<file path="config.mk">
export PLATFORM = ihp-sg13g2
export DESIGN_NAME = core_lsu_ctrl_flat
export DESIGN_NICKNAME = d
export VERILOG_FILES = /design/src/rtl/core_lsu_ctrl_if.sv /design/src/rtl/core_lsu_ctrl.sv /design/src/flat_wrapper.sv
export SDC_FILE = /design/constraint.sdc
export NUM_CORES = 1
export LEC_CHECK = 0
export BUFFER_PORTS_ARGS = -buffer_cell sg13g2_buf_4
export CELL_PAD_IN_SITES_DETAIL_PLACEMENT = 1
export CELL_PAD_IN_SITES_GLOBAL_PLACEMENT = 2
export CORE_MARGIN = 20
export CORE_UTILIZATION = 35
export CTS_CLUSTER_SIZE = 4
export DETAILED_ROUTE_END_ITERATION = 10
export MAX_ROUTING_LAYER = Metal4
export PLACE_DENSITY_LB_ADDON = 0.2
export SYNTH_ARGS = -nofsm -noshare
export SYNTH_HDL_FRONTEND = slang
export SYNTH_SLANG_ARGS = --single-unit
</file>
<file path="constraint.sdc">
create_clock -name iCLK -period 3.5 [get_ports iCLK]
set_clock_uncertainty 0.2 [all_clocks]
set_input_delay 0.525 -clock iCLK [delete_from_list [all_inputs] [get_ports iCLK]]
set_output_delay 0.525 -clock iCLK [all_outputs]
set_load 0.02 [all_outputs]
</file>
<file path="src/rtl/core_lsu_ctrl_if.sv">
// DCache request/acknowledge bus between the load/store controller and the data cache.
interface core_lsu_ctrl_if;
   logic        oDC_REQ;
   logic        oDC_WE;
   logic [3:0]  oDC_BE;
   logic [31:0] oDC_ADDR;
   logic [31:0] oDC_WDATA;
   logic        iDC_ACK;
   logic [31:0] iDC_RDATA;

   modport master (
      output oDC_REQ, oDC_WE, oDC_BE, oDC_ADDR, oDC_WDATA,
      input  iDC_ACK, iDC_RDATA
   );

   modport slave (
      input  oDC_REQ, oDC_WE, oDC_BE, oDC_ADDR, oDC_WDATA,
      output iDC_ACK, iDC_RDATA
   );
endinterface

</file>
<file path="src/rtl/core_lsu_ctrl.sv">
// Load/store unit controller: alignment check, DCache handshake with timeout,
// byte-lane steering for stores and lane extraction/extension for loads.
module core_lsu_ctrl #(
   parameter int unsigned TIMEOUT = 16
) (
   input  logic                   iCLK,
   input  logic                   iRST,
   input  logic                   iValid,
   input  logic                   iRW,
   input  logic [1:0]             iSize,
   input  logic                   iUnsigned,
   input  logic [31:0]            iADDR,
   input  logic [31:0]            iWDATA,
   output logic                   oStall,
   output logic [31:0]            oRDATA,
   output logic                   oDone,
   output logic                   oMisalign,
   output logic                   oBusErr,
   core_lsu_ctrl_if.master        dc
);

   typedef enum logic [1:0] {IDLE, BUSY, DONE, ERR} state_t;

   state_t      state, stateNext;
   logic        rwQ, unsQ, misalignQ;
   logic [1:0]  sizeQ;
   logic [31:0] addrQ, wdataQ;
   logic [7:0]  timer;
   logic        aligned, accept, busy, lastCycle;
   logic [3:0]  beMask;
   logic [31:0] wdataLanes, loadVal;
   logic [7:0]  byteLane;
   logic [15:0] halfLane;

   always_comb begin
      aligned = 1'b0;
      case (iSize)
         2'b00:   aligned = 1'b1;
         2'b01:   aligned = ~iADDR[0];
         2'b10:   aligned = (iADDR[1:0] == 2'b00);
         default: aligned = 1'b0;
      endcase
   end

   assign accept    = (state == IDLE) && iValid && aligned;
   assign busy      = (state == BUSY);
   assign lastCycle = (timer == 8'(TIMEOUT - 1));

   always_ff @(posedge iCLK) begin
      if (iRST) state <= IDLE;
      else      state <= stateNext;
   end

   // Ack is tested before the timer so an ack in the final cycle still completes.
   always_comb begin
      stateNext = state;
      case (state)
         IDLE: if (accept) stateNext = BUSY;
         BUSY: begin
            if (dc.iDC_ACK)     stateNext = DONE;
            else if (lastCycle) stateNext = ERR;
         end
         DONE:    stateNext = IDLE;
         ERR:     stateNext = IDLE;
         default: stateNext = IDLE;
      endcase
   end

   always_comb begin
      beMask     = 4'b1111;
      wdataLanes = wdataQ;
      case (sizeQ)
         2'b00: begin
            beMask     = 4'b0001 << addrQ[1:0];
            wdataLanes = {4{wdataQ[7:0]}};
         end
         2'b01: begin
            beMask     = addrQ[1] ? 4'b1100 : 4'b0011;
            wdataLanes = {2{wdataQ[15:0]}};
         end
         default: begin
            beMask     = 4'b1111;
            wdataLanes = wdataQ;
         end
      endcase
   end

   always_comb begin
      byteLane = dc.iDC_RDATA[7:0];
      case (addrQ[1:0])
         2'b00:   byteLane = dc.iDC_RDATA[7:0];
         2'b01:   byteLane = dc.iDC_RDATA[15:8];
         2'b10:   byteLane = dc.iDC_RDATA[23:16];
         default: byteLane = dc.iDC_RDATA[31:24];
      endcase
      halfLane = addrQ[1] ? dc.iDC_RDATA[31:16] : dc.iDC_RDATA[15:0];
      loadVal  = dc.iDC_RDATA;
      case (sizeQ)
         2'b00:   loadVal = unsQ ? {24'h0, byteLane} : {{24{byteLane[7]}}, byteLane};
         2'b01:   loadVal = unsQ ? {16'h0, halfLane} : {{16{halfLane[15]}}, halfLane};
         default: loadVal = dc.iDC_RDATA;
      endcase
   end

   always_ff @(posedge iCLK) begin
      if (iRST) begin
         rwQ       <= 1'b0;
         unsQ      <= 1'b0;
         sizeQ     <= '0;
         addrQ     <= '0;
         wdataQ    <= '0;
         timer     <= '0;
         oRDATA    <= '0;
         misalignQ <= 1'b0;
      end else begin
         misalignQ <= (state == IDLE) && iValid && !aligned;
         if (accept) begin
            rwQ    <= iRW;
            unsQ   <= iUnsigned;
            sizeQ  <= iSize;
            addrQ  <= iADDR;
            wdataQ <= iWDATA;
            timer  <= '0;
         end else if (busy) begin
            timer <= timer + 8'd1;
            if (dc.iDC_ACK && rwQ) oRDATA <= loadVal;
         end
      end
   end

   assign oStall    = !iRST && (accept || busy);
   assign oDone     = (state == DONE);
   assign oBusErr   = (state == ERR);
   assign oMisalign = misalignQ;

   assign dc.oDC_REQ   = busy;
   assign dc.oDC_WE    = busy && !rwQ;
   assign dc.oDC_BE    = busy ? beMask : '0;
   assign dc.oDC_ADDR  = busy ? {addrQ[31:2], 2'b00} : '0;
   assign dc.oDC_WDATA = busy ? wdataLanes : '0;

endmodule

</file>
<file path="src/flat_wrapper.sv">
// flat-port wrapper written by rule: the top's interface ports become plain ports
module core_lsu_ctrl_flat 
#(
   parameter int unsigned TIMEOUT = 16
)
  (iCLK, iRST, iValid, iRW, iSize, iUnsigned, iADDR, iWDATA, oStall, oRDATA, oDone, oMisalign, oBusErr, dc_oDC_REQ, dc_oDC_WE, dc_oDC_BE, dc_oDC_ADDR, dc_oDC_WDATA, dc_iDC_ACK, dc_iDC_RDATA);
  core_lsu_ctrl_if dc_i ();
  input  logic iCLK;
  input  logic iRST;
  input  logic iValid;
  input  logic iRW;
  input  logic [1:0] iSize;
  input  logic iUnsigned;
  input  logic [31:0] iADDR;
  input  logic [31:0] iWDATA;
  output logic oStall;
  output logic [31:0] oRDATA;
  output logic oDone;
  output logic oMisalign;
  output logic oBusErr;
  output wire logic [$bits(dc_i.oDC_REQ)-1:0] dc_oDC_REQ;
  output wire logic [$bits(dc_i.oDC_WE)-1:0] dc_oDC_WE;
  output wire logic [$bits(dc_i.oDC_BE)-1:0] dc_oDC_BE;
  output wire logic [$bits(dc_i.oDC_ADDR)-1:0] dc_oDC_ADDR;
  output wire logic [$bits(dc_i.oDC_WDATA)-1:0] dc_oDC_WDATA;
  input wire logic [$bits(dc_i.iDC_ACK)-1:0] dc_iDC_ACK;
  input wire logic [$bits(dc_i.iDC_RDATA)-1:0] dc_iDC_RDATA;
  assign dc_oDC_REQ = dc_i.oDC_REQ;
  assign dc_oDC_WE = dc_i.oDC_WE;
  assign dc_oDC_BE = dc_i.oDC_BE;
  assign dc_oDC_ADDR = dc_i.oDC_ADDR;
  assign dc_oDC_WDATA = dc_i.oDC_WDATA;
  assign dc_i.iDC_ACK = dc_iDC_ACK;
  assign dc_i.iDC_RDATA = dc_iDC_RDATA;
  core_lsu_ctrl #(.TIMEOUT(TIMEOUT)) u_core (.iCLK(iCLK), .iRST(iRST), .iValid(iValid), .iRW(iRW), .iSize(iSize), .iUnsigned(iUnsigned), .iADDR(iADDR), .iWDATA(iWDATA), .oStall(oStall), .oRDATA(oRDATA), .oDone(oDone), .oMisalign(oMisalign), .oBusErr(oBusErr), .dc(dc_i));
endmodule
</file>
== Word level (Yosys, flattened, before mapping) ==
Cells that the tools add are included.

* Register bits after elaboration: 111
* Latch bits: 0
* Memory bits (writable): 0
* Memory bits (read-only): 0
* Logic and storage cells: 59
* Memories kept: 0

* Add/sub/neg operators: 1
* Multiply operators: 0
* Divide/modulo/power cells: 0
* Order comparisons: 0
* Equal/unequal tests: 11
* Shift operators: 1
* Multiplexer cells: 16
* Bitwise operators: 2
* Reduce and logical (&&, ||, !) cells: 19

{| class="wikitable"
|+ Operators by type and width
! kind !! count
|-
| $mux W32 || 4
|-
| $pmux W32 S2 || 2
|-
| $pmux W8 S3 || 1
|-
| $mux W16 || 1
|-
| $logic_not A2 Y1 || 5
|-
| $add A8 B1 Y8 const B || 1
|-
| $eq A2 B1 Y1 const B || 4
|-
| $eq A2 B2 Y1 const B || 4
|-
| $eq A8 B4 Y1 const B || 1
|-
| $mux W4 || 2
|-
| $pmux W4 S2 || 1
|-
| $logic_and A1 B1 Y1 || 6
|-
| $mux W2 || 3
|-
| $pmux W2 S3 || 1
|-
| $reduce_or A2 Y1 || 2
|-
| $shl A1 B2 Y4 const A || 1
|-
| $logic_not A1 Y1 || 3
|-
| $ne A3 B3 Y1 const B || 1
|-
| $pmux W1 S3 || 1
|-
| $reduce_and A3 Y1 || 1
|-
| $ne A2 B1 Y1 const B || 1
|-
| $not A1 Y1 || 2
|-
| $reduce_and A2 Y1 || 1
|-
| $logic_or A1 B1 Y1 || 1
|}

== Depth between registers and ports, before layout ==
Gate-level depths: netlist (run 1).

* Word-level depth: 5
* Mapped depth: 9
* Gate-level depth less buffers: 6

== Least setup slack after synthesis (run 1) ==
OpenSTA, ideal clock, no wires.

* Path type: input to output
* Start: input port iSize[0]
* End: output port oStall
* Arrival: 1.165 ns
* Required time: 2.775 ns
* Slack: 1.610 ns
* Cell stages on the path: 6
* Cells stage by stage: or3_1 -> a21oi_2 -> buf_4 -> buf_1 -> nand2_1 -> o21ai_1

* Longest elaborated chain between the ends: 5
* Elaborated cells between the ends (all ways): 7

{| class="wikitable"
|+ RTL lines
! item !! RTL line !! RTL
|-
| start: declaration || flat_wrapper.sv:12 || <nowiki>input logic [1:0] iSize;</nowiki>
|-
| $eq A2 B2 Y1, or another cell as far along || core_lsu_ctrl.sv:37 || <nowiki>case (iSize)</nowiki>
|-
| $pmux W1 S3 (*) || core_lsu_ctrl.sv:37 ||
|-
| $logic_and A1 B1 Y1 (*) || core_lsu_ctrl.sv:45 || <nowiki>assign accept = (state == IDLE) && iValid && aligned;</nowiki>
|-
| $logic_or A1 B1 Y1 (*) || core_lsu_ctrl.sv:131 || <nowiki>assign oStall = !iRST && (accept || busy);</nowiki>
|-
| $logic_and A1 B1 Y1 (*) || core_lsu_ctrl.sv:131 ||
|-
| end: declaration || flat_wrapper.sv:16 || <nowiki>output logic oStall;</nowiki>
|}

Every way passes the cells marked *; elsewhere a longest branch is shown, timed or not.

== Final worst setup path (run 1) ==
* Start: register u_core.state[1]
* End: output port dc_oDC_WDATA[31]

* Longest elaborated chain between the ends: 2

{| class="wikitable"
|+ RTL lines
! item !! RTL line !! RTL
|-
| start: declaration || core_lsu_ctrl.sv:24 || <nowiki>state_t state, stateNext;</nowiki>
|-
| start signal: assignment || core_lsu_ctrl.sv:51 || <nowiki>else state <= stateNext;</nowiki>
|-
| $eq A2 B1 Y1 || core_lsu_ctrl.sv:46 || <nowiki>assign busy = (state == BUSY);</nowiki>
|-
| $mux W32 || core_lsu_ctrl.sv:140 || <nowiki>assign dc.oDC_WDATA = busy ? wdataLanes : '0;</nowiki>
|-
| end: declaration || flat_wrapper.sv:25 || <nowiki>output wire logic [$bits(dc_i.oDC_WDATA)-1:0] dc_oDC_WDATA;</nowiki>
|}

Every way passes these cells.

==> results by group, run 1 <==
Floorplanning
  • Ports: 210
  • Initial Utilization: 36.0%
  • Row count: 45
  • Die Span Y: 215 um
  • # Taps: 0
  • Die width: 215 um
  • Die ar.: 46200 um2
  • Core ar.: 29700 um2

Yosys
  • Synth Instances: 710
  • Ys flop type: dfrbpq_1
  • Seq/Total Area, Yosys: 50.8%
  • Synthesized area: 10700 um2
  • Seq cells post-synth: 111
  • Synth top area cells: dfrbpq_1 51%, o21ai_1 10%, nand3_1 6.7%, nand2_1 5.3%, nor2_1 3.7%
  • Cell variety after synth: 33
  • Syn Area/Cell: 15.1 um2
  • Synth top area share: 50.8%
  • Yosys warns: 1
  • Leading area contributor after synthesis: dfrbpq_1

Pwr
  • Pleak: 914 nW
  • VDD IR max: 5.42 mV
  • PD cells: 205 nW/um2

Global route
  • Vias in the first global route: 6260
  • Pin count of the biggest net entering global routing: 17
  • Global-route wire length before repair: 44400 um
  • Total global-route track usage: 11.9%
  • Total grt overflow: 0
  • Initial antenna violation count: 0

Cells and area
  • Final Util: 51.1%
  • Area of the multi-input gates: 4240 um2
  • Diodes inserted: 0
  • Register area: 5440 um2
  • Fin cells: 1055
  • Share of cells above drive strength 1: 22.9%
  • Nets: 1160
  • Final Cell Area: 15200 um2
  • Fillers: 2064
  • Area grow syn2layout: 41.8%

Critical path
  • Worst setup SP type: register
  • Max stage delay on crit path: 250 ps
  • CP max FO: 8
  • Buffers plus inverters on the worst setup path: 6
  • CP endpoint kind: output port
  • Crit-path leading delay family: buffers and inverters
  • Setup CP Type: register to output port
  • CP dominant cell by count: buf_1
  • Worst path slowest cell: dfrbpq_1
  • Critical Path AT: 1590 ps
  • Critical Path RT: 2770 ps
  • Cell Chain, Critical Path: inv_2, nand2_2, buf_1, buf_1, buf_1, buf_1, a21oi_1, buf_4

CTS
  • TritonCTS clock tree: built
  • Post-CTS Hold Buffers: 0
  • CTS H-Tree Depth: 4
  • Num CTS Buffers: 17
  • Clk sink count: 111
  • Clock root cell: buf_8
  • Post-cts repair resize count: 0
  • Clk Latency, worst-skew pair: 300 ps
  • Clock transition at path regs: 30 ps
  • Setup repair bufs after CTS: 0
  • Clk buf depth: 2

STA
  • Max-slew headroom: 87.6%
  • Hold slack: 100 ps
  • Setup TNS: 0 ps
  • RSZ-0062 raised after global routing: false
  • Highest clock rate: 433 MHz
  • Final setup fails: 0
  • Final max-slew violation count: 0
  • Tcrit/Tclk final: 66.0%
  • Final min period: 2310 ps
  • Final Hold Vio Count: 0
  • Worst-Margin Slew: 310 ps
  • Max-fanout violation count: 1

Outcome
  • Failing checks: fanout limit
  • Outcome: finished with violations

Flow run
  • MaxCap Viol Count: 0

Placed design
  • DP Area: 14400 um2
  • DPL Wire Length: 24800 um
  • Final GP Congestion: 0.711
  • Buffers added on ports: 207
  • Placed insts: 1037

Routing
  • Routed length on Metal2: 15400 um
  • Starting DRT DRC Count: 203
  • TritonRoute pass-1 iters: 4
  • DR top layer: Metal4
  • Vias: 5546
  • Drt total wl: 29700 um
  • DR WL Metal3: 14100 um
  • Post-DR wirelength/cell: 28.1 um
  • Routed wl Metal4: 244 um
  • ANT nets after route: 0
  • Via density per instance: 5.26
  • DRC Markers: 0

Worst hold path
  • Hold Crit Class: register to register
==> state kept, by name, summed over array words and instances, names as in the netlist <==
| signal | flops |
|---|---|
| u_core.addrQ | 32 |
| u_core.oMisalign | 1 |
| u_core.oRDATA | 32 |
| u_core.rwQ | 1 |
| u_core.sizeQ | 2 |
| u_core.state | 2 |
| u_core.timer | 8 |
| u_core.unsQ | 1 |
| u_core.wdataQ | 32 |
==> cells in the mapped netlist, types with 7 or more instances <==
cell type	number
a21o_1	18
a21oi_1	43
a21oi_2	13
a221oi_1	8
a22oi_1	8
buf_1	41
buf_2	13
buf_8	7
dfrbpq_1	111
inv_1	72
nand2_1	78
nand3_1	79
nor2_1	55
nor2b_1	10
o21ai_1	118
xor2_1	7
==> area by class of cell <==
type | instances | area share [%]
tie cells | 113 | 5.40
clock inverters | 1 | 0.0359
repair buffers | 279 | 23.2
clock buffers | 17 | 4.94
inverters | 73 | 2.63
multi-input cells | 461 | 28.0
flip-flops and latches | 111 | 35.8
==> per-layer routing <==
metal,vias up,track usage (%)
Metal1,3023,-
Metal2,2491,20.2
Metal3,32,14.8
Metal4,0,0
Metal5,-,-
==> placed cells by master (no fill, tap or decap) <==
cell type / n
a21oi_1: 43
buf_16: 16
buf_8: 1
tielo: 2
or3_1: 1
nor4_1: 2
nand2b_1: 3
inv_2: 1
nor3_1: 1
mux2_1: 4
nor2_1: 55
nor3_2: 1
and4_1: 1
nand3_1: 79
inv_1: 73
nand2_1: 78
a22oi_1: 8
nor2_2: 2
a21oi_2: 13
buf_4: 207
dfrbpq_1: 111
and2_1: 4
buf_1: 72
xnor2_1: 1
nand4_1: 2
xor2_1: 7
nor2b_1: 10
a21o_1: 18
or2_1: 1
nand2_2: 1
o21ai_1: 118
a221oi_1: 8
tiehi: 111
==> worst min-delay path, stage by stage, from the launching register on <==
cell and delay (ps):
dfrbpq_1 170, inv_1 40, o21ai_1 60
==> power by group <==
part           internal [mW]  switching [mW]
Clock                  0.685           0.369
Combinational          0.117           0.155
Sequential              1.78          0.0166
==> stage by stage <==
stage	worst slack, ps	power [mW]
after floorplan	1610	1.95
after global placement	1440	2.08
after detailed placement	1380	2.08
after CTS	1160	3.14
after global routing	1000	3.22
final	1190	3.12
==> logic make-up (layout without fill, tap and decap cells) <==
kind of cell | count (synthesis) | count (layout) | synth area share (%)
DFF | 111 | 111 | 50.8
AOI/OAI and AO/OA | 208 | 208 | 19.4
buffers and inverters | 136 | 370 | 9.42
xor gates and xnor gates | 8 | 8 | 1.08
and+or+nand+nor | 241 | 241 | 18.4
muxes | 4 | 4 | 0.678
other | 2 | 113 | 0.136
==> final timing paths <==
check,from,endpoint,slack [ps],cells past startpoint
min reg2reg,u_core.addrQ[30]$_SDFFE_PP0P_,u_core.addrQ[30]$_SDFFE_PP0P_,100,2
max reg2reg,u_core.state[1]$_SDFFE_PP0P_,u_core.wdataQ[23]$_SDFFE_PP0P_,1670,7
min,u_core.addrQ[30]$_SDFFE_PP0P_,u_core.addrQ[30]$_SDFFE_PP0P_,100,2
max,u_core.state[1]$_SDFFE_PP0P_,dc_oDC_WDATA[31],1190,8
Power figures use the tool's default switching activity.
==> run 2, diff against run 1 <==
--- a/config.mk
+++ b/config.mk
@@ -5,11 +5,12 @@
 export SDC_FILE = /design/constraint.sdc
 export NUM_CORES = 1
 export LEC_CHECK = 0
+export ABC_AREA = 1
 export BUFFER_PORTS_ARGS = -buffer_cell sg13g2_buf_4
 export CELL_PAD_IN_SITES_DETAIL_PLACEMENT = 1
 export CELL_PAD_IN_SITES_GLOBAL_PLACEMENT = 2
 export CORE_MARGIN = 20
-export CORE_UTILIZATION = 35
+export CORE_UTILIZATION = 28
 export CTS_CLUSTER_SIZE = 4
 export DETAILED_ROUTE_END_ITERATION = 10
 export MAX_ROUTING_LAYER = Metal4
==> constraint.sdc (replaced) <==
create_clock -name iCLK -period 2.1 [get_ports iCLK]
set_clock_uncertainty 0.2 [all_clocks]
set_input_delay 0.315 -clock iCLK [delete_from_list [all_inputs] [get_ports iCLK]]
set_output_delay 0.315 -clock iCLK [all_outputs]
set_load 0.02 [all_outputs]
==> results by group, run 2 <==
Pwr
  • PD cells: 330 nW/um2 (was 205 nW/um2)
  • Pleak: 1220 nW (was 914 nW)
  • Pwr Total: 5.31 mW (was 3.12 mW)
  • VDD IR max: 6.41 mV (was 5.42 mV)

Routing
  • ANT nets after route: 0 (unchanged)
  • Drt total wl: 30700 um (was 29700 um)
  • DRC Markers: 0 (unchanged)
  • Via density per instance: 4.97 (was 5.26)
  • DR WL Metal3: 14100 um (about the same)
  • Post-DR wirelength/cell: 27.0 um (was 28.1 um)
  • Vias: 5649 (was 5546)
  • Starting DRT DRC Count: 188 (was 203)
  • TritonRoute pass-1 iters: 4 (unchanged)
  • Routed length on Metal2: 16400 um (was 15400 um)
  • Routed wl Metal4: 193 um (was 244 um)

STA
  • Final setup fails: 0 (unchanged)
  • Max-slew headroom: 85.7% (was 87.6%)
  • Max-fanout violation count: 1 (unchanged)
  • Setup ws final: 200 ps (was 1190 ps)
  • Hold slack: 32.1 ps (was 100 ps)
  • RSZ-0062 raised after global routing: false (unchanged)
  • Final max-slew violation count: 0 (unchanged)
  • Final Hold Vio Count: 0 (unchanged)
  • Tcrit/Tclk final: 90.5%
  • Setup TNS: 0 ps (unchanged)
  • Worst-Margin Slew: 358 ps (was 310 ps)
  • Final min period: 1900 ps
  • Highest clock rate: 526 MHz

Global route
  • Initial antenna violation count: 0 (unchanged)
  • Total grt overflow: 0 (unchanged)
  • Global-route wire length before repair: 45900 um (was 44400 um)
  • Total global-route track usage: 10.5% (was 11.9%)
  • Vias in the first global route: 6472 (was 6260)
  • Pin count of the biggest net entering global routing: 17 (unchanged)

Yosys
  • Synthesized area: 10300 um2 (was 10700 um2)
  • Seq cells post-synth: 111 (unchanged)
  • Seq/Total Area, Yosys: 52.9% (was 50.8%)
  • Syn Area/Cell: 14.6 um2 (was 15.1 um2)
  • Simple-Gate Fraction of Synth Area: 19.0% (was 18.4%)
  • Synth top area cells: dfrbpq_1 53%, o21ai_1 10%, nand2_1 9.4%, nor2_1 6.5%, a21oi_1 6.4% (was dfrbpq_1 51%, o21ai_1 10%, nand3_1 6.7%, nand2_1 5.3%, nor2_1 3.7%)
  • Synth Instances: 706 (was 710)
  • Yosys warns: 1 (unchanged)
  • Cell variety after synth: 24 (was 33)
  • Top cells by count, synth: 133 x nand2_1, 118 x o21ai_1, 111 x dfrbpq_1 (was 118 x o21ai_1, 111 x dfrbpq_1, 79 x nand3_1)
  • Compound-Gate Fraction of Synth Area: 18.7% (was 19.4%)
  • Leading area contributor after synthesis: dfrbpq_1 (unchanged)
  • Top-count cell post-synth: nand2_1 (was o21ai_1)
  • Largest family of logic cells by synthesized area: simple AND/OR/NAND/NOR gates (was compound AO/OA/AOI/OAI gates)
  • Post-synthesis xor/xnor area fraction: 0.141% (was 1.08%)
  • Multiplexer share of the synthesized area: 0% (was 0.678%)
  • Synth top area share: 52.9% (was 50.8%)
  • Ys flop type: dfrbpq_1 (unchanged)

Cells and area
  • Fillers: 2523 (was 2064)
  • Fin cells: 1136 (was 1055)
  • Largest regs: u_core.addrQ x32, u_core.oRDATA x32, u_core.wdataQ x32 (unchanged)
  • Nets: 1241 (was 1160)
  • Most common cell after layout, fill and taps aside: buf_4 (unchanged)
  • Share of cells above drive strength 1: 21.9% (was 22.9%)
  • Diodes inserted: 0 (unchanged)
  • Final Util: 45.5% (was 51.1%)
  • Commonest non-fill, non-tap cells in the layout: 208 x buf_4, 133 x nand2_1, 118 x o21ai_1 (was 207 x buf_4, 118 x o21ai_1, 111 x dfrbpq_1, 111 x tiehi, 79 x nand3_1)
  • Area grow syn2layout: 56.5% (was 41.8%)
  • Final Cell Area: 16100 um2 (was 15200 um2)

Placed design
  • Pre-CTS WS: 364 ps (was 1380 ps)
  • Buffers added on ports: 207 (unchanged)
  • Placed insts: 1039 (was 1037)
  • DP Area: 14100 um2 (was 14400 um2)
  • DPL Wire Length: 25100 um (was 24800 um)
  • Final GP Congestion: 0.742 (was 0.711)

CTS
  • Num CTS Buffers: 17 (unchanged)
  • Clock transition at path regs: 30 ps (about the same)
  • TritonCTS clock tree: built (unchanged)
  • CTS H-Tree Depth: 4 (unchanged)
  • Clk sink count: 111 (unchanged)
  • Clk Latency, worst-skew pair: 310 ps (was 300 ps)
  • Clock root cell: buf_8 (unchanged)
  • Clk buf depth: 2 (unchanged)

Critical path
  • Worst path slowest cell: dfrbpq_1 (unchanged)
  • Worst setup SP type: register (unchanged)
  • R2r setup slk: 520 ps (was 1670 ps)
  • Max stage delay on crit path: 240 ps (was 250 ps)
  • CP max FO: 8 (unchanged)
  • Cell Chain, Critical Path: nand2_2, buf_2, buf_2, buf_1, nor2_1, buf_4 (was inv_2, nand2_2, buf_1, buf_1, buf_1, buf_1, a21oi_1, buf_4)
  • CP endpoint kind: output port (unchanged)
  • Crit-path leading delay family: buffers and inverters (unchanged)
  • Buffers plus inverters on the worst setup path: 4 (was 6)
  • Critical Path AT: 1390 ps (was 1590 ps)
  • Setup CP Type: register to output port (unchanged)
  • Critical Path RT: 1580 ps (was 2770 ps)
  • CP dominant cell by count: buf_2 (was buf_1)

Outcome
  • Outcome: finished with violations (unchanged)
  • Failing checks: fanout limit (unchanged)

Worst hold path
  • Hold Crit Class: primary input to register (was register to register)

Floorplanning
  • Ports: 210 (unchanged)
  • Initial Utilization: 29.0% (was 36.0%)
  • # Taps: 0 (unchanged)
  • Die width: 232 um (was 215 um)
  • Row count: 49 (was 45)
  • Die ar.: 53600 um2 (was 46200 um2)
  • Core ar.: 35400 um2 (was 29700 um2)
  • Die Span Y: 232 um (was 215 um)

Flow run
  • MaxCap Viol Count: 0 (unchanged)
## run 2: cell types whose count changed after synthesis, sizes merged, moves of 11 or more
| cell | delta |
|---|---|
| nand3 | -76 |
| buf | -18 |
| inv | +11 |
| nand2 | +61 |
| nor2 | +41 |
| a21oi | +17 |
| a21o | -18 |
## run 2: tightest hold or removal path, cell delays in order
cell	delay [ps]
buf_4	60
a21oi_1	70
a21oi_1	60
## run 2: path summary, 6_finish.rpt
check,from,end,depth (start not counted)
setup / recovery,u_core.state[0]$_SDFFE_PP0P_,dc_oDC_ADDR[7],6
hold / removal,dc_iDC_RDATA[8],u_core.oRDATA[8]$_SDFFE_PP0P_,3
setup reg to reg,u_core.state[0]$_SDFFE_PP0P_,u_core.addrQ[27]$_SDFFE_PP0P_,9
hold reg to reg,u_core.wdataQ[18]$_SDFFE_PP0P_,u_core.wdataQ[18]$_SDFFE_PP0P_,2
## run 2: metal layers
metal   vias up  global-route usage [%]  share of wire [%]
Metal2     2514                    18.5                 54
Metal1     3104                       -                  -
Metal3       31                    12.5                 46
Metal4        0                       0               0.63
Metal5        -                       -                  0
## run 2: area by class of cell
| class | instances | area, um2 | share of cell area [%] |
|---|---|---|---|
| clock buffer | 17 | 749 | 4.66 |
| clock inverter | 1 | 5.44 | 0.0338 |
| inverter | 84 | 461 | 2.86 |
| multi-input combinational | 464 | 3890 | 24.2 |
| sequential | 111 | 5440 | 33.8 |
| tie | 113 | 820 | 5.10 |
| timing repair buffer | 346 | 4720 | 29.4 |
## run 2: cells by family (layout without fill, tap and decap cells)
kind of cell,after synthesis,in the layout
AO/OA/AOI/OAI,206,206
flip-flops,111,111
other,2,113
buffers and inverters,129,448
AND/OR/NAND/NOR,257,257
XOR/XNOR,1,1
## run 2: repair_timing
action / CTS / global route
hold buffers: 72 / 4
endpoints found under the hold margin: 72 / 4
gates resized for setup: 0 / 1
endpoints found under the setup margin: 0 / 8
setup buffers: 0 / 3
## run 2: power by group
part | internal, mW | total (mW) | switching [mW]
clock network | 1.14 | 1.75 | 0.609
registers | 2.96 | 2.99 | 0.0259
logic | 0.269 | 0.569 | 0.300
==> run 3, diff against run 2 <==
--- a/config.mk
+++ b/config.mk
@@ -10,7 +10,7 @@
 export CELL_PAD_IN_SITES_DETAIL_PLACEMENT = 1
 export CELL_PAD_IN_SITES_GLOBAL_PLACEMENT = 2
 export CORE_MARGIN = 20
-export CORE_UTILIZATION = 28
+export CORE_UTILIZATION = 31
 export CTS_CLUSTER_SIZE = 4
 export DETAILED_ROUTE_END_ITERATION = 10
 export MAX_ROUTING_LAYER = Metal4
==> constraint.sdc (replaced) <==
create_clock -name iCLK -period 1.85 [get_ports iCLK]
set_clock_uncertainty 0.2 [all_clocks]
set_input_delay 0.2775 -clock iCLK [delete_from_list [all_inputs] [get_ports iCLK]]
set_output_delay 0.2775 -clock iCLK [all_outputs]
set_load 0.02 [all_outputs]
==> results by group, run 3 (synthesis gave the netlist of run 2 again) <==
Global route
  • Total grt overflow: 0 (unchanged)
  • Total global-route track usage: 11.6% (was 10.5%)
  • Initial antenna violation count: 0 (unchanged)
  • Pin count of the biggest net entering global routing: 17 (unchanged)
  • Global-route wire length before repair: 46200 um (was 45900 um)
  • Vias in the first global route: 6496 (was 6472)

Critical path
  • Crit-path leading delay family: buffers and inverters (unchanged)
  • Critical path depth: 7 (was 6)
  • CP Launch Point: iADDR[1] (was u_core.state[0]$_SDFFE_PP0P_)
  • R2R Path End: u_core.addrQ[25]$_SDFFE_PP0P_ (was u_core.addrQ[27]$_SDFFE_PP0P_)
  • Critical Path RT: 1370 ps (was 1580 ps)
  • Max stage delay on crit path: 380 ps (was 240 ps)
  • Worst path slowest cell: dlygate4sd3_1 (was dfrbpq_1)
  • CP endpoint kind: output port (unchanged)
  • Critical Path AT: 1280 ps (was 1390 ps)
  • R2r setup slk: 310 ps (was 520 ps)
  • Buffers plus inverters on the worst setup path: 3 (was 4)
  • CP max FO: 4 (was 8)
  • Setup CP Type: primary input to output port (was register to output port)
  • Cell Chain, Critical Path: dlygate4sd3_1, buf_4, o21ai_1, and2_1, nand2_2, a21oi_2, buf_4 (was nand2_2, buf_2, buf_2, buf_1, nor2_1, buf_4)
  • CP dominant cell by count: buf_4 (was buf_2)
  • RR Startpoint: u_core.state[0]$_SDFFE_PP0P_ (unchanged)
  • R2R cell count: 9 (unchanged)
  • Worst setup SP type: primary input (was register)
  • CP endpoint: oStall (was dc_oDC_ADDR[7])

Outcome
  • Outcome: finished with violations (unchanged)
  • Failing checks: fanout limit (unchanged)

Floorplanning
  • Core ar.: 32300 um2 (was 35400 um2)
  • # Taps: 0 (unchanged)
  • Die ar.: 49300 um2 (was 53600 um2)
  • Initial Utilization: 31.8% (was 29.0%)
  • Ports: 210 (unchanged)
  • Die Span Y: 222 um (was 232 um)
  • Row count: 47 (was 49)
  • Die width: 222 um (was 232 um)

Cells and area
  • Largest regs: u_core.addrQ x32, u_core.oRDATA x32, u_core.wdataQ x32 (unchanged)
  • Area grow syn2layout: 60.7% (was 56.5%)
  • Register area: 5440 um2 (about the same)
  • Diodes inserted: 0 (unchanged)
  • Most common cell after layout, fill and taps aside: buf_4 (unchanged)
  • Commonest non-fill, non-tap cells in the layout: 214 x buf_4, 133 x nand2_1, 118 x o21ai_1 (was 208 x buf_4, 133 x nand2_1, 118 x o21ai_1)
  • Nets: 1265 (was 1241)
  • Share of cells above drive strength 1: 23.4% (was 21.9%)
  • Fillers: 2244 (was 2523)
  • Area of the multi-input gates: 3900 um2 (was 3890 um2)
  • Final Util: 51.1% (was 45.5%)

Pwr
  • VDD IR max: 4.06 mV (was 6.41 mV)
  • PD cells: 367 nW/um2 (was 330 nW/um2)
  • Switching share of total power: 17.5% (was 17.6%)
  • Clock power frac: 32.7% (was 33.0%)
  • Internal power: 5.00 mW (was 4.37 mW)
  • Switch Pwr: 1.06 mW (was 0.934 mW)
  • Gate power share: 11.3% (was 10.7%)
  • Share of total power in sequential cells: 56.0% (was 56.3%)
  • Pleak: 1010 nW (was 1220 nW)

Worst hold path
  • Hold Crit Class: primary input to register (unchanged)

STA
  • Setup ws final: 90.2 ps (was 200 ps)
  • Final setup fails: 0 (unchanged)
  • Final min period: 1760 ps
  • Tcrit/Tclk final: 95.1%
  • Max-slew headroom: 85.9% (was 85.7%)
  • Worst-Margin Slew: 355 ps (was 358 ps)
  • Max-fanout violation count: 1 (unchanged)
  • Highest clock rate: 568 MHz
  • Final Hold Vio Count: 0 (unchanged)
  • Final max-slew violation count: 0 (unchanged)

CTS
  • Clk buf depth: 2 (unchanged)
  • Clock root cell: buf_8 (unchanged)
  • CTS H-Tree Depth: 4 (unchanged)
  • Num CTS Buffers: 17 (unchanged)
  • Clk sink count: 111 (unchanged)
  • Clk Latency, worst-skew pair: 300 ps (was 310 ps)
  • TritonCTS clock tree: built (unchanged)
  • Clock transition at path regs: 30 ps (about the same)

Placed design
  • Final GP Congestion: 0.709 (was 0.742)
  • DPL Wire Length: 24500 um (was 25100 um)
  • Buffers added on ports: 207 (unchanged)
  • Pre-CTS WS: 204 ps (was 364 ps)

Routing
  • DRC Markers: 0 (unchanged)
  • TritonRoute pass-1 iters: 4 (unchanged)
  • Routed length on Metal2: 16900 um (was 16400 um)
  • Vias: 5829 (was 5649)
  • Routed wl Metal4: 439 um (was 193 um)
  • DR WL Metal3: 13600 um (was 14100 um)
  • Post-DR wirelength/cell: 26.7 um (was 27.0 um)
  • Drt total wl: 30900 um (was 30700 um)
  • Via density per instance: 5.03 (was 4.97)
  • Starting DRT DRC Count: 187 (was 188)
  • ANT nets after route: 0 (unchanged)

Flow run
  • MaxCap Viol Count: 0 (unchanged)
[run 3: cell types whose count changed in the layout (fill, tap and decap cells not counted), sizes merged]
cell and delta:
buf +11, dlygate4sd3 +13
[run 3: metal layers]
layer | vias to the layer above | share of wire, % | global-route usage (%)
Metal1 | 3157 | - | -
Metal4 | 0 | 1.4 | 0.00898
Metal2 | 2611 | 55 | 21.1
Metal5 | - | 0 | -
Metal3 | 61 | 44 | 13.3
[run 3: how the worst min path moves through the flow]
stage / start / to / slack [ps] / cells past startpoint
3_5_place_dp: u_core.addrQ[9]$_SDFFE_PP0P_ / u_core.addrQ[9]$_SDFFE_PP0P_ / 100 / 2
6_report: iValid / u_core.oMisalign$_SDFF_PP0_ / 20 / 3
4_1_cts: dc_iDC_RDATA[28] / u_core.oRDATA[28]$_SDFFE_PP0P_ / 1 / 3
2_1_floorplan: u_core.timer[7]$_SDFFE_PP0P_ / u_core.timer[7]$_SDFFE_PP0P_ / 80 / 2
3_3_place_gp: u_core.addrQ[10]$_SDFFE_PP0P_ / u_core.addrQ[10]$_SDFFE_PP0P_ / 90 / 2
5_1_grt: iValid / u_core.oMisalign$_SDFF_PP0_ / 10 / 3
[run 3: layout make-up]
class                           count  area share (%)
Clock buffer                       17            4.54
Clock inverter                      1          0.0330
Inverter                           84            2.80
Multi-Input combinational cell    464            23.6
Sequential cell                   111            32.9
Tie cell                          113            4.97
Timing Repair Buffer              370            31.1
[run 3: through the flow]
stage	TNS [ps]	area [um2]	power, mW	hold WS, ps	instances
finish	0	16500	6.06	24.5	1160
global route	-2.60	16500	6.28	9.88	1160
CTS	0	16400	6.11	1.50	1154
detailed placement	0	14200	3.98	96.6	1047
global placement	0	14200	3.97	90.9	1047
floorplan	0	11100	3.69	75.3	817
[run 3: worst min-delay path, delay by kind of cell]
family / cells / cell delay [ps]
buffers and inverters: 1 / 60
and+or+nand+nor: 2 / 140
[run 3: timing repair]
| action | 4_1_cts | 5_1_grt |
|---|---|---|
| setup buffers | 0 | 6 |
| hold buffers | 89 | 0 |
| pin swaps | 0 | 1 |
| resized for setup | 4 | 9 |
| setup endpoints to repair | 21 | 49 |
| hold endpoints to repair | 89 | 0 |
[run 3: power by group through the flow]
stage          registers, mW  clock network (mW)  logic (mW)
2_1_floorplan           3.42                   0       0.270
3_3_place_gp            3.43                   0       0.549
3_5_place_dp            3.43                   0       0.550
4_1_cts                 3.40                2.04       0.675
5_1_grt                 3.40                2.12       0.755
6_report                3.40                1.98       0.685
